===== src/rtl/decode_stage_if.sv =====
// Fetch-to-execute handshake bundle for decode_stage.
// Op vector width follows DECODE_RV32I_EXT_EN (13 ops when defined, 8 otherwise).
interface decode_stage_if;
`ifdef DECODE_RV32I_EXT_EN
    localparam int NOP = 13;
`else
    localparam int NOP = 8;
`endif

    logic            in_valid;
    logic            in_ready;
    logic [31:0]     in_instr;
    logic [31:0]     in_pc;

    logic            out_valid;
    logic            out_ready;
    logic [31:0]     out_pc;
    logic [NOP-1:0]  out_op;
    logic [4:0]      out_rd;
    logic [4:0]      out_rs1;
    logic [4:0]      out_rs2;
    logic [31:0]     out_imm;
    logic            out_illegal;
    logic            out_ebreak;

    // Master drives instructions in and accepts decoded bundles.
    modport master (
        output in_valid, in_instr, in_pc, out_ready,
        input  in_ready, out_valid, out_pc, out_op, out_rd, out_rs1, out_rs2,
               out_imm, out_illegal, out_ebreak
    );

    modport slave (
        input  in_valid, in_instr, in_pc, out_ready,
        output in_ready, out_valid, out_pc, out_op, out_rd, out_rs1, out_rs2,
               out_imm, out_illegal, out_ebreak
    );
endinterface


===== src/rtl/decode_stage.sv =====
// miniRV registered decode stage with ebreak halt FSM and saturating illegal counter.
// Optional macro DECODE_RV32I_EXT_EN adds sub/and/or/beq/jal decoding.
module decode_stage #(
    parameter int CNT_W           = 8,
    parameter bit HALT_ON_ILLEGAL = 1'b0
) (
    input  logic             clk,
    input  logic             rst_n,
    input  logic             resume,
    input  logic             cnt_clr,
    output logic             halted,
    output logic [CNT_W-1:0] illegal_cnt,
    decode_stage_if.slave    bus
);

`ifdef DECODE_RV32I_EXT_EN
    localparam int NOP = 13;
`else
    localparam int NOP = 8;
`endif

    localparam int OP_ADD  = 0;
    localparam int OP_ADDI = 1;
    localparam int OP_LUI  = 2;
    localparam int OP_LW   = 3;
    localparam int OP_LBU  = 4;
    localparam int OP_SW   = 5;
    localparam int OP_SB   = 6;
    localparam int OP_JALR = 7;
`ifdef DECODE_RV32I_EXT_EN
    localparam int OP_SUB  = 8;
    localparam int OP_AND  = 9;
    localparam int OP_OR   = 10;
    localparam int OP_BEQ  = 11;
    localparam int OP_JAL  = 12;
`endif

    localparam logic [31:0] EBREAK_WORD = 32'h0010_0073;

    typedef enum logic {RUN, HALTED} state_t;

    state_t state_q, state_d;

    function automatic logic [CNT_W-1:0] sat_inc(input logic [CNT_W-1:0] v);
        return (&v) ? v : v + {{(CNT_W-1){1'b0}}, 1'b1};
    endfunction

    logic [6:0] opcode;
    logic [2:0] f3;
    logic [6:0] f7;
    assign opcode = bus.in_instr[6:0];
    assign f3     = bus.in_instr[14:12];
    assign f7     = bus.in_instr[31:25];

    logic [NOP-1:0]     op_p0;
    logic signed [31:0] imm_p0;
    logic               illegal_p0;
    logic               ebreak_p0;

    logic signed [31:0] imm_i, imm_s, imm_u;
`ifdef DECODE_RV32I_EXT_EN
    logic signed [31:0] imm_b, imm_j;
`endif

    always_comb begin
        imm_i = {{20{bus.in_instr[31]}}, bus.in_instr[31:20]};
        imm_s = {{20{bus.in_instr[31]}}, bus.in_instr[31:25], bus.in_instr[11:7]};
        imm_u = {bus.in_instr[31:12], 12'b0};
`ifdef DECODE_RV32I_EXT_EN
        imm_b = {{19{bus.in_instr[31]}}, bus.in_instr[31], bus.in_instr[7],
                 bus.in_instr[30:25], bus.in_instr[11:8], 1'b0};
        imm_j = {{11{bus.in_instr[31]}}, bus.in_instr[31], bus.in_instr[19:12],
                 bus.in_instr[20], bus.in_instr[30:21], 1'b0};
`endif
    end

    always_comb begin
        op_p0 = '0;
        case (opcode)
            7'b0110011: begin
                if (f3 == 3'b000 && f7 == 7'b0000000) op_p0[OP_ADD] = 1'b1;
`ifdef DECODE_RV32I_EXT_EN
                if (f3 == 3'b000 && f7 == 7'b0100000) op_p0[OP_SUB] = 1'b1;
                if (f3 == 3'b111 && f7 == 7'b0000000) op_p0[OP_AND] = 1'b1;
                if (f3 == 3'b110 && f7 == 7'b0000000) op_p0[OP_OR]  = 1'b1;
`endif
            end
            7'b0010011: if (f3 == 3'b000) op_p0[OP_ADDI] = 1'b1;
            7'b0110111: op_p0[OP_LUI] = 1'b1;
            7'b0000011: begin
                if (f3 == 3'b010) op_p0[OP_LW]  = 1'b1;
                if (f3 == 3'b100) op_p0[OP_LBU] = 1'b1;
            end
            7'b0100011: begin
                if (f3 == 3'b010) op_p0[OP_SW] = 1'b1;
                if (f3 == 3'b000) op_p0[OP_SB] = 1'b1;
            end
            7'b1100111: if (f3 == 3'b000) op_p0[OP_JALR] = 1'b1;
`ifdef DECODE_RV32I_EXT_EN
            7'b1100011: if (f3 == 3'b000) op_p0[OP_BEQ] = 1'b1;
            7'b1101111: op_p0[OP_JAL] = 1'b1;
`endif
            default: op_p0 = '0;
        endcase
    end

    assign ebreak_p0  = (bus.in_instr == EBREAK_WORD);
    assign illegal_p0 = (op_p0 == '0) & ~ebreak_p0;

    // Illegal and ebreak words fall through every branch and leave imm at zero.
    always_comb begin
        imm_p0 = '0;
        if (op_p0[OP_ADDI] | op_p0[OP_LW] | op_p0[OP_LBU] | op_p0[OP_JALR])
            imm_p0 = imm_i;
        else if (op_p0[OP_SW] | op_p0[OP_SB])
            imm_p0 = imm_s;
        else if (op_p0[OP_LUI])
            imm_p0 = imm_u;
`ifdef DECODE_RV32I_EXT_EN
        else if (op_p0[OP_BEQ])
            imm_p0 = imm_b;
        else if (op_p0[OP_JAL])
            imm_p0 = imm_j;
`endif
    end

    logic accept;
    logic vld_p1;

    assign bus.in_ready = (~vld_p1 | bus.out_ready) & (state_q == RUN);
    assign accept       = bus.in_valid & bus.in_ready;

    // ---- stage p0 -> p1: output register ----
    logic [31:0]        pc_p1;
    logic [NOP-1:0]     op_p1;
    logic [4:0]         rd_p1, rs1_p1, rs2_p1;
    logic signed [31:0] imm_p1;
    logic               illegal_p1, ebreak_p1;

    always_ff @(posedge clk) begin
        if (!rst_n) begin
            vld_p1     <= 1'b0;
            pc_p1      <= '0;
            op_p1      <= '0;
            rd_p1      <= '0;
            rs1_p1     <= '0;
            rs2_p1     <= '0;
            imm_p1     <= '0;
            illegal_p1 <= 1'b0;
            ebreak_p1  <= 1'b0;
        end else if (accept) begin
            vld_p1     <= 1'b1;
            pc_p1      <= bus.in_pc;
            op_p1      <= op_p0;
            rd_p1      <= bus.in_instr[11:7];
            rs1_p1     <= bus.in_instr[19:15];
            rs2_p1     <= bus.in_instr[24:20];
            imm_p1     <= imm_p0;
            illegal_p1 <= illegal_p0;
            ebreak_p1  <= ebreak_p0;
        end else if (bus.out_ready) begin
            vld_p1     <= 1'b0;
        end
    end

    assign bus.out_valid   = vld_p1;
    assign bus.out_pc      = pc_p1;
    assign bus.out_op      = op_p1;
    assign bus.out_rd      = rd_p1;
    assign bus.out_rs1     = rs1_p1;
    assign bus.out_rs2     = rs2_p1;
    assign bus.out_imm     = imm_p1;
    assign bus.out_illegal = illegal_p1;
    assign bus.out_ebreak  = ebreak_p1;

    always_ff @(posedge clk) begin
        if (!rst_n) state_q <= RUN;
        else        state_q <= state_d;
    end

    always_comb begin
        state_d = state_q;
        case (state_q)
            RUN: begin
                if (accept && (ebreak_p0 || (HALT_ON_ILLEGAL && illegal_p0)))
                    state_d = HALTED;
            end
            HALTED: begin
                if (resume) state_d = RUN;
            end
            default: state_d = RUN;
        endcase
    end

    assign halted = (state_q == HALTED);

    always_ff @(posedge clk) begin
        if (!rst_n)                   illegal_cnt <= '0;
        else if (cnt_clr)             illegal_cnt <= '0;
        else if (accept && illegal_p0) illegal_cnt <= sat_inc(illegal_cnt);
    end

endmodule


===== src/flat_wrapper.sv =====
// flat-port wrapper written by rule: the top's interface ports become plain ports
module decode_stage_flat 
#(
    parameter int CNT_W           = 8,
    parameter bit HALT_ON_ILLEGAL = 1'b0
)
  (clk, rst_n, resume, cnt_clr, halted, illegal_cnt, bus_in_valid, bus_in_instr, bus_in_pc, bus_out_ready, bus_in_ready, bus_out_valid, bus_out_pc, bus_out_op, bus_out_rd, bus_out_rs1, bus_out_rs2, bus_out_imm, bus_out_illegal, bus_out_ebreak);
  decode_stage_if bus_i ();
  input  logic clk;
  input  logic rst_n;
  input  logic resume;
  input  logic cnt_clr;
  output logic halted;
  output logic [CNT_W-1:0] illegal_cnt;
  input wire logic [$bits(bus_i.in_valid)-1:0] bus_in_valid;
  input wire logic [$bits(bus_i.in_instr)-1:0] bus_in_instr;
  input wire logic [$bits(bus_i.in_pc)-1:0] bus_in_pc;
  input wire logic [$bits(bus_i.out_ready)-1:0] bus_out_ready;
  output wire logic [$bits(bus_i.in_ready)-1:0] bus_in_ready;
  output wire logic [$bits(bus_i.out_valid)-1:0] bus_out_valid;
  output wire logic [$bits(bus_i.out_pc)-1:0] bus_out_pc;
  output wire logic [$bits(bus_i.out_op)-1:0] bus_out_op;
  output wire logic [$bits(bus_i.out_rd)-1:0] bus_out_rd;
  output wire logic [$bits(bus_i.out_rs1)-1:0] bus_out_rs1;
  output wire logic [$bits(bus_i.out_rs2)-1:0] bus_out_rs2;
  output wire logic [$bits(bus_i.out_imm)-1:0] bus_out_imm;
  output wire logic [$bits(bus_i.out_illegal)-1:0] bus_out_illegal;
  output wire logic [$bits(bus_i.out_ebreak)-1:0] bus_out_ebreak;
  assign bus_i.in_valid = bus_in_valid;
  assign bus_i.in_instr = bus_in_instr;
  assign bus_i.in_pc = bus_in_pc;
  assign bus_i.out_ready = bus_out_ready;
  assign bus_in_ready = bus_i.in_ready;
  assign bus_out_valid = bus_i.out_valid;
  assign bus_out_pc = bus_i.out_pc;
  assign bus_out_op = bus_i.out_op;
  assign bus_out_rd = bus_i.out_rd;
  assign bus_out_rs1 = bus_i.out_rs1;
  assign bus_out_rs2 = bus_i.out_rs2;
  assign bus_out_imm = bus_i.out_imm;
  assign bus_out_illegal = bus_i.out_illegal;
  assign bus_out_ebreak = bus_i.out_ebreak;
  decode_stage #(.CNT_W(CNT_W), .HALT_ON_ILLEGAL(HALT_ON_ILLEGAL)) u_core (.clk(clk), .rst_n(rst_n), .resume(resume), .cnt_clr(cnt_clr), .halted(halted), .illegal_cnt(illegal_cnt), .bus(bus_i));
endmodule

===== config.mk =====
export PLATFORM = ihp-sg13g2
export DESIGN_NAME = decode_stage_flat
export DESIGN_NICKNAME = d
export VERILOG_FILES = /design/src/rtl/decode_stage_if.sv /design/src/rtl/decode_stage.sv /design/src/flat_wrapper.sv
export SDC_FILE = /design/constraint.sdc
export NUM_CORES = 1
export LEC_CHECK = 0
export BUFFER_PORTS_ARGS = -buffer_cell sg13g2_buf_2
export CAP_MARGIN = 25
export CORE_MARGIN = 22
export CORE_UTILIZATION = 26
export CTS_CLUSTER_DIAMETER = 150
export CTS_CLUSTER_SIZE = 7
export DETAILED_ROUTE_END_ITERATION = 10
export GPL_TIMING_DRIVEN = 0
export MAX_ROUTING_LAYER = Metal4
export PLACE_DENSITY = 0.57
export SYNTH_ARGS = -nofsm -noshare
export SYNTH_HDL_FRONTEND = slang
export SYNTH_SLANG_ARGS = --single-unit

===== constraint.sdc =====
create_clock -name clk -period 1.55 [get_ports clk]
set_clock_uncertainty 0.2 [all_clocks]
set_input_delay 0.31 -clock clk [delete_from_list [all_inputs] [get_ports clk]]
set_output_delay 0.31 -clock clk [all_outputs]
set_load 0.02 [all_outputs]

=== After elaboration in Yosys (flattened, before gate mapping) ===
Index checks and enable logic that the tools add are counted.

* Bits in registers: 99

* Add/subtract/negate cells: 1
* Equality and inequality tests: 9
* Muxes and demuxes: 18
* Bitwise operators: 13
* Reduce and logical (&&, ||, !) cells: 10

{| class="wikitable"
|+ Operators by type and width
! operator !! number
|-
| 2-to-1 mux 32 bit || 3
|-
| equality test 32 x 21 -> 1 bit (second input constant) || 1
|-
| equality test 7 x 6 -> 1 bit (second input constant) || 3
|-
| 2-to-1 mux 1 bit || 12
|-
| adder 8 x 1 -> 8 bit (second input constant) || 1
|-
| logical NOT 8 bit || 1
|-
| AND reduction 8 bit || 1
|-
| equality test 7 x 2 -> 1 bit (second input constant) || 1
|-
| equality test 7 x 5 -> 1 bit (second input constant) || 1
|-
| equality test 7 bit (second input constant) || 1
|-
| logical NOT 7 bit || 1
|-
| NOT 1 bit || 5
|-
| bitwise OR 1 bit || 5
|-
| 2-to-1 mux 2 bit || 2
|-
| bitwise AND 1 bit || 3
|-
| equality test 3 x 2 -> 1 bit (second input constant) || 1
|-
| equality test 3 bit (second input constant) || 1
|-
| logical AND 1 bit || 3
|-
| logical NOT 3 bit || 1
|-
| case mux 1 bit (2 select lines) || 1
|-
| AND reduction 2 bit || 1
|-
| nonzero test 2 bit || 1
|-
| OR reduction 2 bit || 1
|}

=== Depth between registers and ports, before layout ===
Gate-level depths: netlist of the first run.

* Depth in word-level cells: 8
* Mapped depth: 8
* Mapped depth without buffers: 6

=== Worst setup path after synthesis of the first run ===
Ideal clock, no wire load.

* Path type: input -> register
* Start: input port bus_in_instr[3]
* End: register u_core.illegal_cnt[3]
* Data arrival time: 1207 ps
* Slack: 21 ps
* Stages on the path: 7
* Path buffers: 1
* Path through: nand3b_1 nor4_2 a21o_1 a221oi_1 buf_4 nand4_1 mux2_1

* Word-level cells in the longest chain between the ends: 6
* Elaborated cells on any way between the ends: 18
* Those cells by class: 7 x eq/ne; 6 x mux; 2 x bitwise; 3 x reduce/logical

{| class="wikitable"
|+ Ends and longest elaborated chain
! element !! line !! RTL
|-
| start, declared || flat_wrapper.sv:16 || <nowiki>input wire logic [$bits(bus_i.in_instr)-1:0] bus_in_instr;</nowiki>
|-
| equality test 7 x 6 -> 1 bit, or another cell as far along || decode_stage.sv:79 || <nowiki>case (opcode)</nowiki>
|-
| 2-to-1 mux 1 bit / 2-to-1 mux 2 bit (equally long branches) || decode_stage.sv:79 ||
|-
| logical NOT 8 bit || decode_stage.sv:108 || <nowiki>assign illegal_p0 = (op_p0 == '0) & ~ebreak_p0;</nowiki>
|-
| bitwise AND 1 bit (*) || decode_stage.sv:108 ||
|-
| logical AND 1 bit (*) || decode_stage.sv:200 || <nowiki>else if (accept && illegal_p0) illegal_cnt <= sat_inc(illegal_cnt);</nowiki>
|-
| AND reduction 2 bit (no line) (*) || -- ||
|-
| end signal, assigned || decode_stage.sv:200 ||
|-
| end, declared || decode_stage.sv:12 || <nowiki>output logic [CNT_W-1:0] illegal_cnt,</nowiki>
|}

Mark *: on every way between the ends. The rest lies on a longest branch, timed or not.
A chain may end at the register's enable or synchronous reset.

=== Worst setup path after layout of the first run ===
* Start: register u_core.vld_p1 (netlist: u_core.bus.out_valid)
* End: register u_core.illegal_cnt[3]

* Word-level cells in the longest chain between the ends: 6

{| class="wikitable"
|+ Ends and longest elaborated chain
! element !! line !! RTL
|-
| start, declared || decode_stage.sv:128 || <nowiki>logic vld_p1;</nowiki>
|-
| start signal, assigned || decode_stage.sv:142 || <nowiki>vld_p1 <= 1'b0;</nowiki>
|-
| start signal, assigned || decode_stage.sv:152 || <nowiki>vld_p1 <= 1'b1;</nowiki>
|-
| start signal, assigned || decode_stage.sv:162 || <nowiki>vld_p1 <= 1'b0;</nowiki>
|-
| NOT 1 bit || decode_stage.sv:130 || <nowiki>assign bus.in_ready = (~vld_p1 | bus.out_ready) & (state_q == RUN);</nowiki>
|-
| bitwise OR 1 bit || decode_stage.sv:130 ||
|-
| bitwise AND 1 bit || decode_stage.sv:130 ||
|-
| bitwise AND 1 bit || decode_stage.sv:131 || <nowiki>assign accept = bus.in_valid & bus.in_ready;</nowiki>
|-
| logical AND 1 bit || decode_stage.sv:200 ||
|-
| AND reduction 2 bit (no line) || -- ||
|}

No other way between the ends.

==> results.tsv, run 1 <==
metric	value	unit
result of the run	finished, violations left	
violated checks	max-fanout violations, negative setup slack	
Switching Power	1.147	mW
Max FO, Critical Path	8	
multiplexer fraction of the synthesized cell area	1.110	%
Worst IR Drop VDD	6.831	mV
Metal4 routed wirelength	490	um
xor and xnor area share after synthesis	0.1776	%
buffer depth of the longest clock path	2	
maximum number of pins on one net before global-route repair	17	
actual transition at the worst max-transition pin	300.5	ps
kind of critical path	flip-flop to flip-flop	
setup slack, reg-to-reg	-20	ps
most area-hungry cell type in the Yosys netlist	dfrbpq_1	
first-pass GRT wire length	35900	um
number of nets in the layout	920	
Final Instance Area	12600	um^2
highest routed layer	Metal4	
Die Footprint	48980	um^2
leakage power	1209	nW
Ys Warns	1	
share of total power in combinational logic	8.7	%
IO buf count	167	
CTS Sinks	99	
simple-gate area share of the yosys netlist	18.89	%
required time at the endpoint of the critical path	1530	ps
number of H-tree levels	4	
Compound-Gate Fraction of Synth Area	16.21	%
launching element type of the critical path	flip-flop	
maximum achievable frequency	637.5	MHz
area delta synth->final	54.06	%
area share of the largest cell type after synthesis	59.33	%
global-route congestion overflow total	0	
Post-Route Hold Slack	27.30	ps
clock tree from TritonCTS	built	
Inserted Clock Buffers	17	
detailed-route wire length	24900	um
combinational family with the most area after synthesis	simple AND/OR/NAND/NOR gates	
crit share post-route	101.2	%
total number of vias	4465	
share of total power in sequential cells	54.8	%
clock network fraction of design power	36.5	%
initial antenna violation count	0	
number of max-cap violations	0	
count of different cell masters after synthesis	31	
most common cell after layout, fill and taps aside	buf_2	
Metal2 Wirelength	12740	um
final routed wire length divided by cell count	28.92	um
Final Hold Violating Endpoints	0	
Crit path buffers/inverters	2	
post-route antenna net violation count	0	
WL Metal3	11670	um
vias per inst	5.186	
master cell of the clock root buffer	buf_8	
crit path time final	1569	ps
Hold Path Class	primary input to flip-flop	
endpoint arrival time on the critical path	1550	ps
CTS clk-pin slew, worst paths	30	ps
core region area	30800	um^2
Inserted Diodes	0	
endpoint class of the critical path	flip-flop	
sequential share of the synthesized area	59.33	%
final critical-path setup slack	-18.55	ps
top-level port count	170	
drt first-iter violations	127	
post-route total power	6.529	mW
crit-path max cell delay	180	ps
Pins Over Slew Limit	0	
Post-Syn Instances	473	
ratio of cells with drive above 1 in the final layout	26.36	%
syn_area_per_cell	17.28	um^2
total power divided by cell area	518.4	nW/um^2
Die X-Extent	221.3	um
family of cells with the greatest summed delay on the critical path	simple AND/OR/NAND/NOR gates	
dominant cells by area after synthesis	dfrbpq_1 (59%), nand2_1 (9.4%), a21oi_1 (9.3%)	
switching part of the total	17.56	%
Final Setup Violations	4	
initial core utilization	26.55	%
number of global-route vias before repair	4780	
internal cell power	5.382	mW
Placer Congestion	0.7005	
cell breakdown of the critical path	nor2b_2 > or3_1 > a21o_1 > a221oi_1 > buf_4 > buf_8 > nand4_1 > mux2_1	
detailed-routing iteration count for the pre-antenna-repair pass	4	
pins over their fanout limit	1	
CP max-delay cell	dfrbpq_2	
vertical die dimension	221.3	um
GRT Resource Usage Total	9.425	%
std cell rows	46	
number of filler cells placed in the layout	1958	
Post-Syn Area	8176	um^2
post-detailed-route DRC marker count	0	
Clk Latency, worst-skew pair	300	ps
TNS Setup	-38.11	ps
area after detailed placement	10640	um^2
hpwl dp	19770	um
commonest cells after routing, fill and taps aside	buf_2 (181), nand2_1 (106), tiehi (99)	
Tap Count	0	
register bit count reported by yosys	99	
setup repair after global routing missed its margin	yes	
relative max-transition margin	88.02	%
[per-layer routing]
| layer | vias up | global-route usage (%) |
|---|---|---|
| Metal5 | - | - |
| Metal4 | 0 | 0.1278 |
| Metal3 | 64 | 11.35 |
| Metal2 | 2019 | 16.24 |
| Metal1 | 2382 | - |
[sequential cells by signal, summed over array words and instances, names as in the netlist]
name / flops
u_core.bus.out_ebreak: 1
u_core.bus.out_illegal: 1
u_core.bus.out_imm: 32
u_core.bus.out_op: 8
u_core.bus.out_pc: 32
u_core.bus.out_rd: 5
u_core.bus.out_rs1: 5
u_core.bus.out_rs2: 5
u_core.bus.out_valid: 1
u_core.halted: 1
u_core.illegal_cnt: 8
[logic make-up (layout without fill, tap and decap cells)]
| group | count (synthesis) | after routing |
|---|---|---|
| xor+xnor | 1 | 1 |
| flops | 99 | 99 |
| simple gates | 189 | 189 |
| buf+inv | 42 | 332 |
| compound gates | 136 | 136 |
| other cells | 1 | 99 |
| mux | 5 | 5 |
[repair_timing]
action	CTS	global route
hold buffers	49	2
setup endpoints to repair	79	79
pin swaps	4	7
hold endpoints to repair	49	2
gates resized for setup	29	18
setup buffers	7	2
[per-stage QoR]
step / setup slack [ps] / util, % / std cells
floorplan: 20.79 / - / 571
global placement: -285.7 / 33.78 / 738
detailed placement: -550.4 / 34.55 / 771
CTS: 9.257 / 40.40 / 857
global route: -95.80 / 40.90 / 861
finish: -18.55 / 40.90 / 861
[synthesized netlist by cell type (all sizes together)]
master	n
nand2	106
dfrbpq	99
a21oi	85
buf	35
a22oi	33
nor2	26
o21ai	11
and2	9
nand3	8
inv	7
nor4	7
a21o	6
nor3	6
mux2	5
nand2b	5
nand4	5
nor2b	4
or2	4
or3	4
and3	2
a221oi	1
and4	1
nand3b	1
or4	1
tiehi	1
xor2	1
[final timing paths]
check,start,end,cells after the start
worst min-delay path,bus_in_instr[28],u_core.bus.out_imm[8]$_SDFFE_PN0P_,3
worst max register to register,u_core.bus.out_valid$_SDFFE_PN0P_,u_core.illegal_cnt[3]$_SDFFE_PP0P_,8
worst min register to register,u_core.bus.out_imm[31]$_SDFFE_PN0P_,u_core.bus.out_imm[31]$_SDFFE_PN0P_,2
worst max-delay path,u_core.bus.out_valid$_SDFFE_PN0P_,u_core.illegal_cnt[3]$_SDFFE_PP0P_,8
[worst register-to-register path: stages (launching register included)]
cell and delay (ps):
dfrbpq_2 180, nor2b_2 110, or3_1 180, a21o_1 120, a221oi_1 170, buf_4 150
buf_8 80, nand4_1 110, mux2_1 160
[power groups by stage]
stage	Sequential (mW)	Combinational, mW	Clock [mW]
floorplan	3.66	0.173	0
global placement	3.61	0.434	0
detailed placement	3.61	0.458	0
CTS	3.58	0.550	2.45
global route	3.58	0.624	2.55
finish	3.58	0.565	2.38
[area by class of cell]
class,instances,area (um^2),area share (%)
timing repair buffer,260,2801,22.24
sequential,99,4852,38.52
inverter,7,38.10,0.3025
clock buffer,17,749.3,5.949
clock inverter,13,70.76,0.5618
tie,99,718.5,5.704
multi-input combinational,331,3041,24.14
buffer,35,324.8,2.579
Power figures use the tool's default switching activity.
==> run 2, diff against run 1 <==
--- a/config.mk
+++ b/config.mk
@@ -9,12 +9,12 @@
 export CAP_MARGIN = 25
 export CORE_MARGIN = 22
 export CORE_UTILIZATION = 26
+export CTS_BUF_LIST = sg13g2_buf_8
 export CTS_CLUSTER_DIAMETER = 150
 export CTS_CLUSTER_SIZE = 7
 export DETAILED_ROUTE_END_ITERATION = 10
 export GPL_TIMING_DRIVEN = 0
-export MAX_ROUTING_LAYER = Metal4
-export PLACE_DENSITY = 0.57
+export PLACE_DENSITY = 0.56
 export SYNTH_ARGS = -nofsm -noshare
 export SYNTH_HDL_FRONTEND = slang
 export SYNTH_SLANG_ARGS = --single-unit
==> constraint.sdc (replaced) <==
create_clock -name clk -period 1.45 [get_ports clk]
set_clock_uncertainty 0.2 [all_clocks]
set_input_delay 0.29 -clock clk [delete_from_list [all_inputs] [get_ports clk]]
set_output_delay 0.29 -clock clk [all_outputs]
set_load 0.02 [all_outputs]
==> run 2 against run 1 <==
The flow still finishes with violations (max-fanout violations, negative setup slack). Cell count down 1.3%. Combinational power up 7.6%. Fmax up 4.7%. Critical path depth unchanged. Core utilization down 1.1 points. Final area down 2.8%. Sequential share of layout area up 1.1 points. Largest cell class unchanged.
==> results.tsv, run 2 (same netlist as run 1, synthesis figures left out) <==
metric	value	unit
number of filler cells placed in the layout	1982	
master cell of the clock root buffer	buf_8	
Metal2 Wirelength	13020	um
Die X-Extent	221.3	um
detailed-route wire length	24810	um
vias per inst	5.218	
drt first-iter violations	134	
Placer Congestion	0.5569	
post-detailed-route DRC marker count	0	
CTS Sinks	99	
GRT Resource Usage Total	6.645	%
Post-Route Hold Slack	25.22	ps
Tap Count	0	
final critical-path setup slack	-48.16	ps
Clk Latency, worst-skew pair	240	ps
Inserted Clock Buffers	17	
relative max-transition margin	89.98	%
post-route antenna net violation count	0	
IO buf count	167	
crit path time final	1498	ps
final routed wire length divided by cell count	29.19	um
endpoint class of the critical path	flip-flop	
family of cells with the greatest summed delay on the critical path	simple AND/OR/NAND/NOR gates	
global-route congestion overflow total	0	
clock tree from TritonCTS	built	
crit share post-route	103.3	%
vertical die dimension	221.3	um
Setup Slack @ Placement	-608.8	ps
Pins Over Slew Limit	0	
most common cell after layout, fill and taps aside	buf_2	
top-level port count	170	
actual transition at the worst max-transition pin	251.3	ps
Metal4 routed wirelength	429	um
core region area	30800	um^2
buffer depth of the longest clock path	2	
post-route total power	6.054	mW
total power divided by cell area	494.4	nW/um^2
number of H-tree levels	4	
launching element type of the critical path	flip-flop	
std cell rows	46	
final standard cell utilization of the core	39.77	%
detailed-routing iteration count for the pre-antenna-repair pass	4	
Final Setup Violations	8	
initial core utilization	26.55	%
Max FO, Critical Path	8	
number of nets in the layout	909	
number of global-route vias before repair	4561	
endpoint arrival time on the critical path	1420	ps
maximum number of pins on one net before global-route repair	17	
kind of critical path	flip-flop to flip-flop	
initial antenna violation count	0	
ratio of cells with drive above 1 in the final layout	29.53	%
Die Footprint	48980	um^2
pins over their fanout limit	1	
WL Metal3	11360	um
hpwl dp	19780	um
Crit path buffers/inverters	2	
total number of vias	4435	
required time at the endpoint of the critical path	1370	ps
Final Hold Violating Endpoints	0	
violated checks	max-fanout violations, negative setup slack	
commonest cells after routing, fill and taps aside	buf_2 (182), nand2_1 (103), tiehi (99)	
number of max-cap violations	0	
leakage power	1222	nW
area delta synth->final	49.80	%
CP max-delay cell	dfrbpq_1	
CTS clk-pin slew, worst paths	30	ps
crit-path max cell delay	180	ps
result of the run	finished, violations left	
Inserted Diodes	0	
maximum achievable frequency	667.5	MHz
cell breakdown of the critical path	nor2b_2 > or3_1 > a21o_1 > a221oi_1 > buf_4 > buf_8 > nand4_1 > mux2_1	
Worst IR Drop VDD	9.222	mV
first-pass GRT wire length	34860	um
Hold Path Class	primary input to flip-flop	
setup repair after global routing missed its margin	yes	
[run 2: cell types whose count changed in the layout (fill, tap and decap cells not counted), moves of 2 or more]
cell / before / now
nand2_1: 106 / 103
nor3_1: 6 / 1
nor3_2: 0 / 5
buf_1: 45 / 40
buf_4: 11 / 13
buf_8: 8 / 35
a21oi_1: 84 / 82
a21oi_2: 1 / 3
dlygate4sd3_1: 51 / 31
nand2_2: 0 / 3
buf_16: 16 / 0
[run 2: worst reg2reg max path: stages, from the launching register on]
cell	delay [ps]
dfrbpq_1	180
nor2b_2	110
or3_1	160
a21o_1	120
a221oi_1	150
buf_4	140
buf_8	80
nand4_1	100
mux2_1	150
[run 2: final cells by class]
type,count,area (um^2),area share [%]
buffer,34,333.9,2.726
multi-input combinational,331,3106,25.36
timing repair buffer,250,2727,22.27
clock inverter,13,70.76,0.5778
inverter,7,38.10,0.3111
clock buffer,17,401.0,3.274
sequential,99,4852,39.61
tie,99,718.5,5.867
[run 2: repair_timing]
action                                 4_1_cts  5_1_grt
setup endpoints to repair                   96       93
hold buffers                                 1       30
setup buffers                               12        7
endpoints found under the hold margin        1       30
resized for setup                           51       39
pin swaps                                    6       29
[run 2: routing by layer]
| layer | track usage [%] | part of all wire [%] |
|---|---|---|
| Metal5 | 0 | 0 |
| Metal4 | 0 | 1.7 |
| Metal2 | 16.34 | 52 |
| Metal3 | 10.85 | 46 |
[run 2: worst paths after layout]
kind | startpoint | end | slack [ps] | depth (start not counted)
worst max-delay path | u_core.bus.out_valid$_SDFFE_PN0P_ | u_core.illegal_cnt[3]$_SDFFE_PP0P_ | -50 | 8
worst min-delay path | bus_in_pc[31] | u_core.bus.out_pc[31]$_SDFFE_PN0P_ | 30 | 3
worst max register to register | u_core.bus.out_valid$_SDFFE_PN0P_ | u_core.illegal_cnt[3]$_SDFFE_PP0P_ | -50 | 8
worst min register to register | u_core.bus.out_rs2[1]$_SDFFE_PN0P_ | u_core.bus.out_rs2[1]$_SDFFE_PN0P_ | 90 | 2
[run 2: power by group]
group,switching [mW],total [mW],internal (mW)
Sequential,0.0262,3.82,3.80
Combinational,0.335,0.608,0.273
Clock,0.739,1.62,0.883
[run 2: per-stage QoR]
step | TNS, ps | cells | cell area (um^2)
2_1_floorplan | -289.0 | 571 | 8891
3_3_place_gp | -24200 | 738 | 10410
3_5_place_dp | -44380 | 771 | 10650
4_1_cts | -389.8 | 814 | 11440
5_1_grt | -2409 | 850 | 12250
6_report | -173.0 | 850 | 12250
==> run 3, diff against run 2 <==
--- a/config.mk
+++ b/config.mk
@@ -15,6 +15,7 @@
 export DETAILED_ROUTE_END_ITERATION = 10
 export GPL_TIMING_DRIVEN = 0
 export PLACE_DENSITY = 0.56
+export SETUP_SLACK_MARGIN = 0.02
 export SYNTH_ARGS = -nofsm -noshare
 export SYNTH_HDL_FRONTEND = slang
 export SYNTH_SLANG_ARGS = --single-unit
==> run 3 against run 2 <==
The flow still finishes with violations (max-fanout violations, negative setup slack). Via count grew 0.61%. First-iteration DRC count shrank 33%. Flip-flop and latch count is the same. Critical path type is now primary input to flip-flop. Highest routed layer is now Metal5. Non-clock buffer count shrank 10. Critical path depth grew 2. Cell count shrank 1.2%. Sequential power is essentially flat.
==> results.tsv, run 3 (same netlist as run 1, synthesis figures left out) <==
metric	value	unit
global-route congestion overflow total	0	
endpoint arrival time on the critical path	1520	ps
footprint of the multi-input gates	3222	um^2
master cell of the clock root buffer	buf_8	
highest routed layer	Metal5	
post-route antenna net violation count	0	
clock tree from TritonCTS	built	
final standard cell utilization of the core	40.44	%
core region area	30800	um^2
Inserted Diodes	0	
number of max-cap violations	0	
pins over their fanout limit	1	
relative max-transition margin	90.49	%
detailed-routing iteration count for the pre-antenna-repair pass	4	
number of H-tree levels	4	
hpwl dp	19810	um
detailed-route wire length	25120	um
number of filler cells placed in the layout	1956	
initial core utilization	26.55	%
internal cell power	4.989	mW
vias per inst	5.312	
Placer Congestion	0.5567	
switching part of the total	18.51	%
sequential cell area	4852	um^2
Final Hold Violating Endpoints	0	
area delta synth->final	52.33	%
total number of vias	4462	
Max FO, Critical Path	8	
violated checks	max-fanout violations, negative setup slack	
maximum achievable frequency	624.2	MHz
Die Footprint	48980	um^2
Pins Over Slew Limit	0	
launching element type of the critical path	primary input	
final routed wire length divided by cell count	29.90	um
clock network fraction of design power	26.7	%
IO buf count	167	
vertical die dimension	221.3	um
cell breakdown of the critical path	buf_2 > buf_2 > buf_2 > nor4_2 > or2_1 > a221oi_1 > buf_4 > buf_8 > nand4_1 > mux2_1	
Hold Path Class	primary input to flip-flop	
Switching Power	1.134	mW
CTS Sinks	99	
Metal4 routed wirelength	175	um
number of global-route vias before repair	4653	
endpoint class of the critical path	flip-flop	
first-pass GRT wire length	35910	um
crit-path max cell delay	220	ps
Inserted Clock Buffers	17	
Metal2 Wirelength	13520	um
Clk Latency, worst-skew pair	240	ps
Worst IR Drop VDD	9.573	mV
ratio of cells with drive above 1 in the final layout	35.36	%
GRT Resource Usage Total	6.829	%
leakage power	1219	nW
buffer depth of the longest clock path	2	
most common cell after layout, fill and taps aside	buf_2	
result of the run	finished, violations left	
CTS clk-pin slew, worst paths	30	ps
commonest cells after routing, fill and taps aside	buf_2 (193), tiehi (99), dfrbpq_1 (98)	
drt first-iter violations	90	
share of total power in combinational logic	10.8	%
initial antenna violation count	0	
total power divided by cell area	491.7	nW/um^2
setup repair after global routing missed its margin	yes	
actual transition at the worst max-transition pin	238.4	ps
Die X-Extent	221.3	um
top-level port count	170	
crit share post-route	110.5	%
TNS Setup	-2168	ps
cell with the most instances on the worst path	buf_2	
kind of critical path	primary input to flip-flop	
required time at the endpoint of the critical path	1370	ps
maximum number of pins on one net before global-route repair	17	
Final Setup Violations	41	
Tap Count	0	
number of nets in the layout	899	
share of total power in sequential cells	62.5	%
post-detailed-route DRC marker count	0	
std cell rows	46	
CP max-delay cell	a221oi_1	
crit path time final	1602	ps
final critical-path setup slack	-152.1	ps
WL Metal3	11410	um
## run 3: final cells by class
class / count / area share, %
Clock inverter: 13 / 0.5682
Sequential cell: 99 / 38.96
Tie cell: 99 / 5.769
Inverter: 7 / 0.3059
Buffer: 31 / 3.059
Timing Repair Buffer: 243 / 22.25
Clock buffer: 17 / 3.220
Multi-Input combinational cell: 331 / 25.87
## run 3: what timing repair did
action,in CTS,in global routing
endpoints found under the hold margin,3,6
hold buffers,3,6
setup buffers,29,5
endpoints found under the setup margin,97,96
pin swaps,65,9
gates resized for setup,107,43
## run 3: final timing paths
path,from,to,slack [ps],cells past startpoint
worst min-delay path,bus_in_pc[25],u_core.bus.out_pc[25]$_SDFFE_PN0P_,20,3
worst max-delay path,bus_in_instr[13],u_core.illegal_cnt[3]$_SDFFE_PP0P_,-150,10
worst min register to register,u_core.bus.out_pc[21]$_SDFFE_PN0P_,u_core.bus.out_pc[21]$_SDFFE_PN0P_,90,2
worst max register to register,u_core.bus.out_valid$_SDFFE_PN0P_,u_core.illegal_cnt[3]$_SDFFE_PP0P_,-140,8
## run 3: through the flow
| step | total power [mW] | setup slack, ps | hold slack, ps | cells | cell area (um^2) |
|---|---|---|---|---|---|
| CTS | 6.140 | -131.1 | 0.4300 | 831 | 12120 |
| finish | 6.124 | -152.1 | 23.22 | 840 | 12450 |
| detailed placement | 4.351 | -625.2 | 86.29 | 771 | 10650 |
| floorplan | 4.093 | -59.09 | 133.4 | 571 | 8891 |
| global route | 6.335 | -220.5 | 0.7681 | 840 | 12450 |
| global placement | 4.322 | -363.9 | 86.41 | 738 | 10410 |
## run 3: critical path, delay by kind of cell
family,cells,cell delay (ps)
compound gates,1,220
buf+inv,5,540
mux,1,160
simple gates,3,330
## run 3: power groups by stage
stage,logic (mW),clock network [mW],registers (mW)
after floorplan,0.185,0,3.91
after global placement,0.462,0,3.86
after detailed placement,0.488,0,3.86
after CTS,0.626,1.69,3.82
after global routing,0.722,1.78,3.83
final,0.664,1.63,3.83
## run 3: routing by layer
metal,GRT usage [%],vias to the layer above
Metal5,0,-
Metal1,-,2338
Metal4,0,2
Metal3,10.92,50
Metal2,17.08,2072
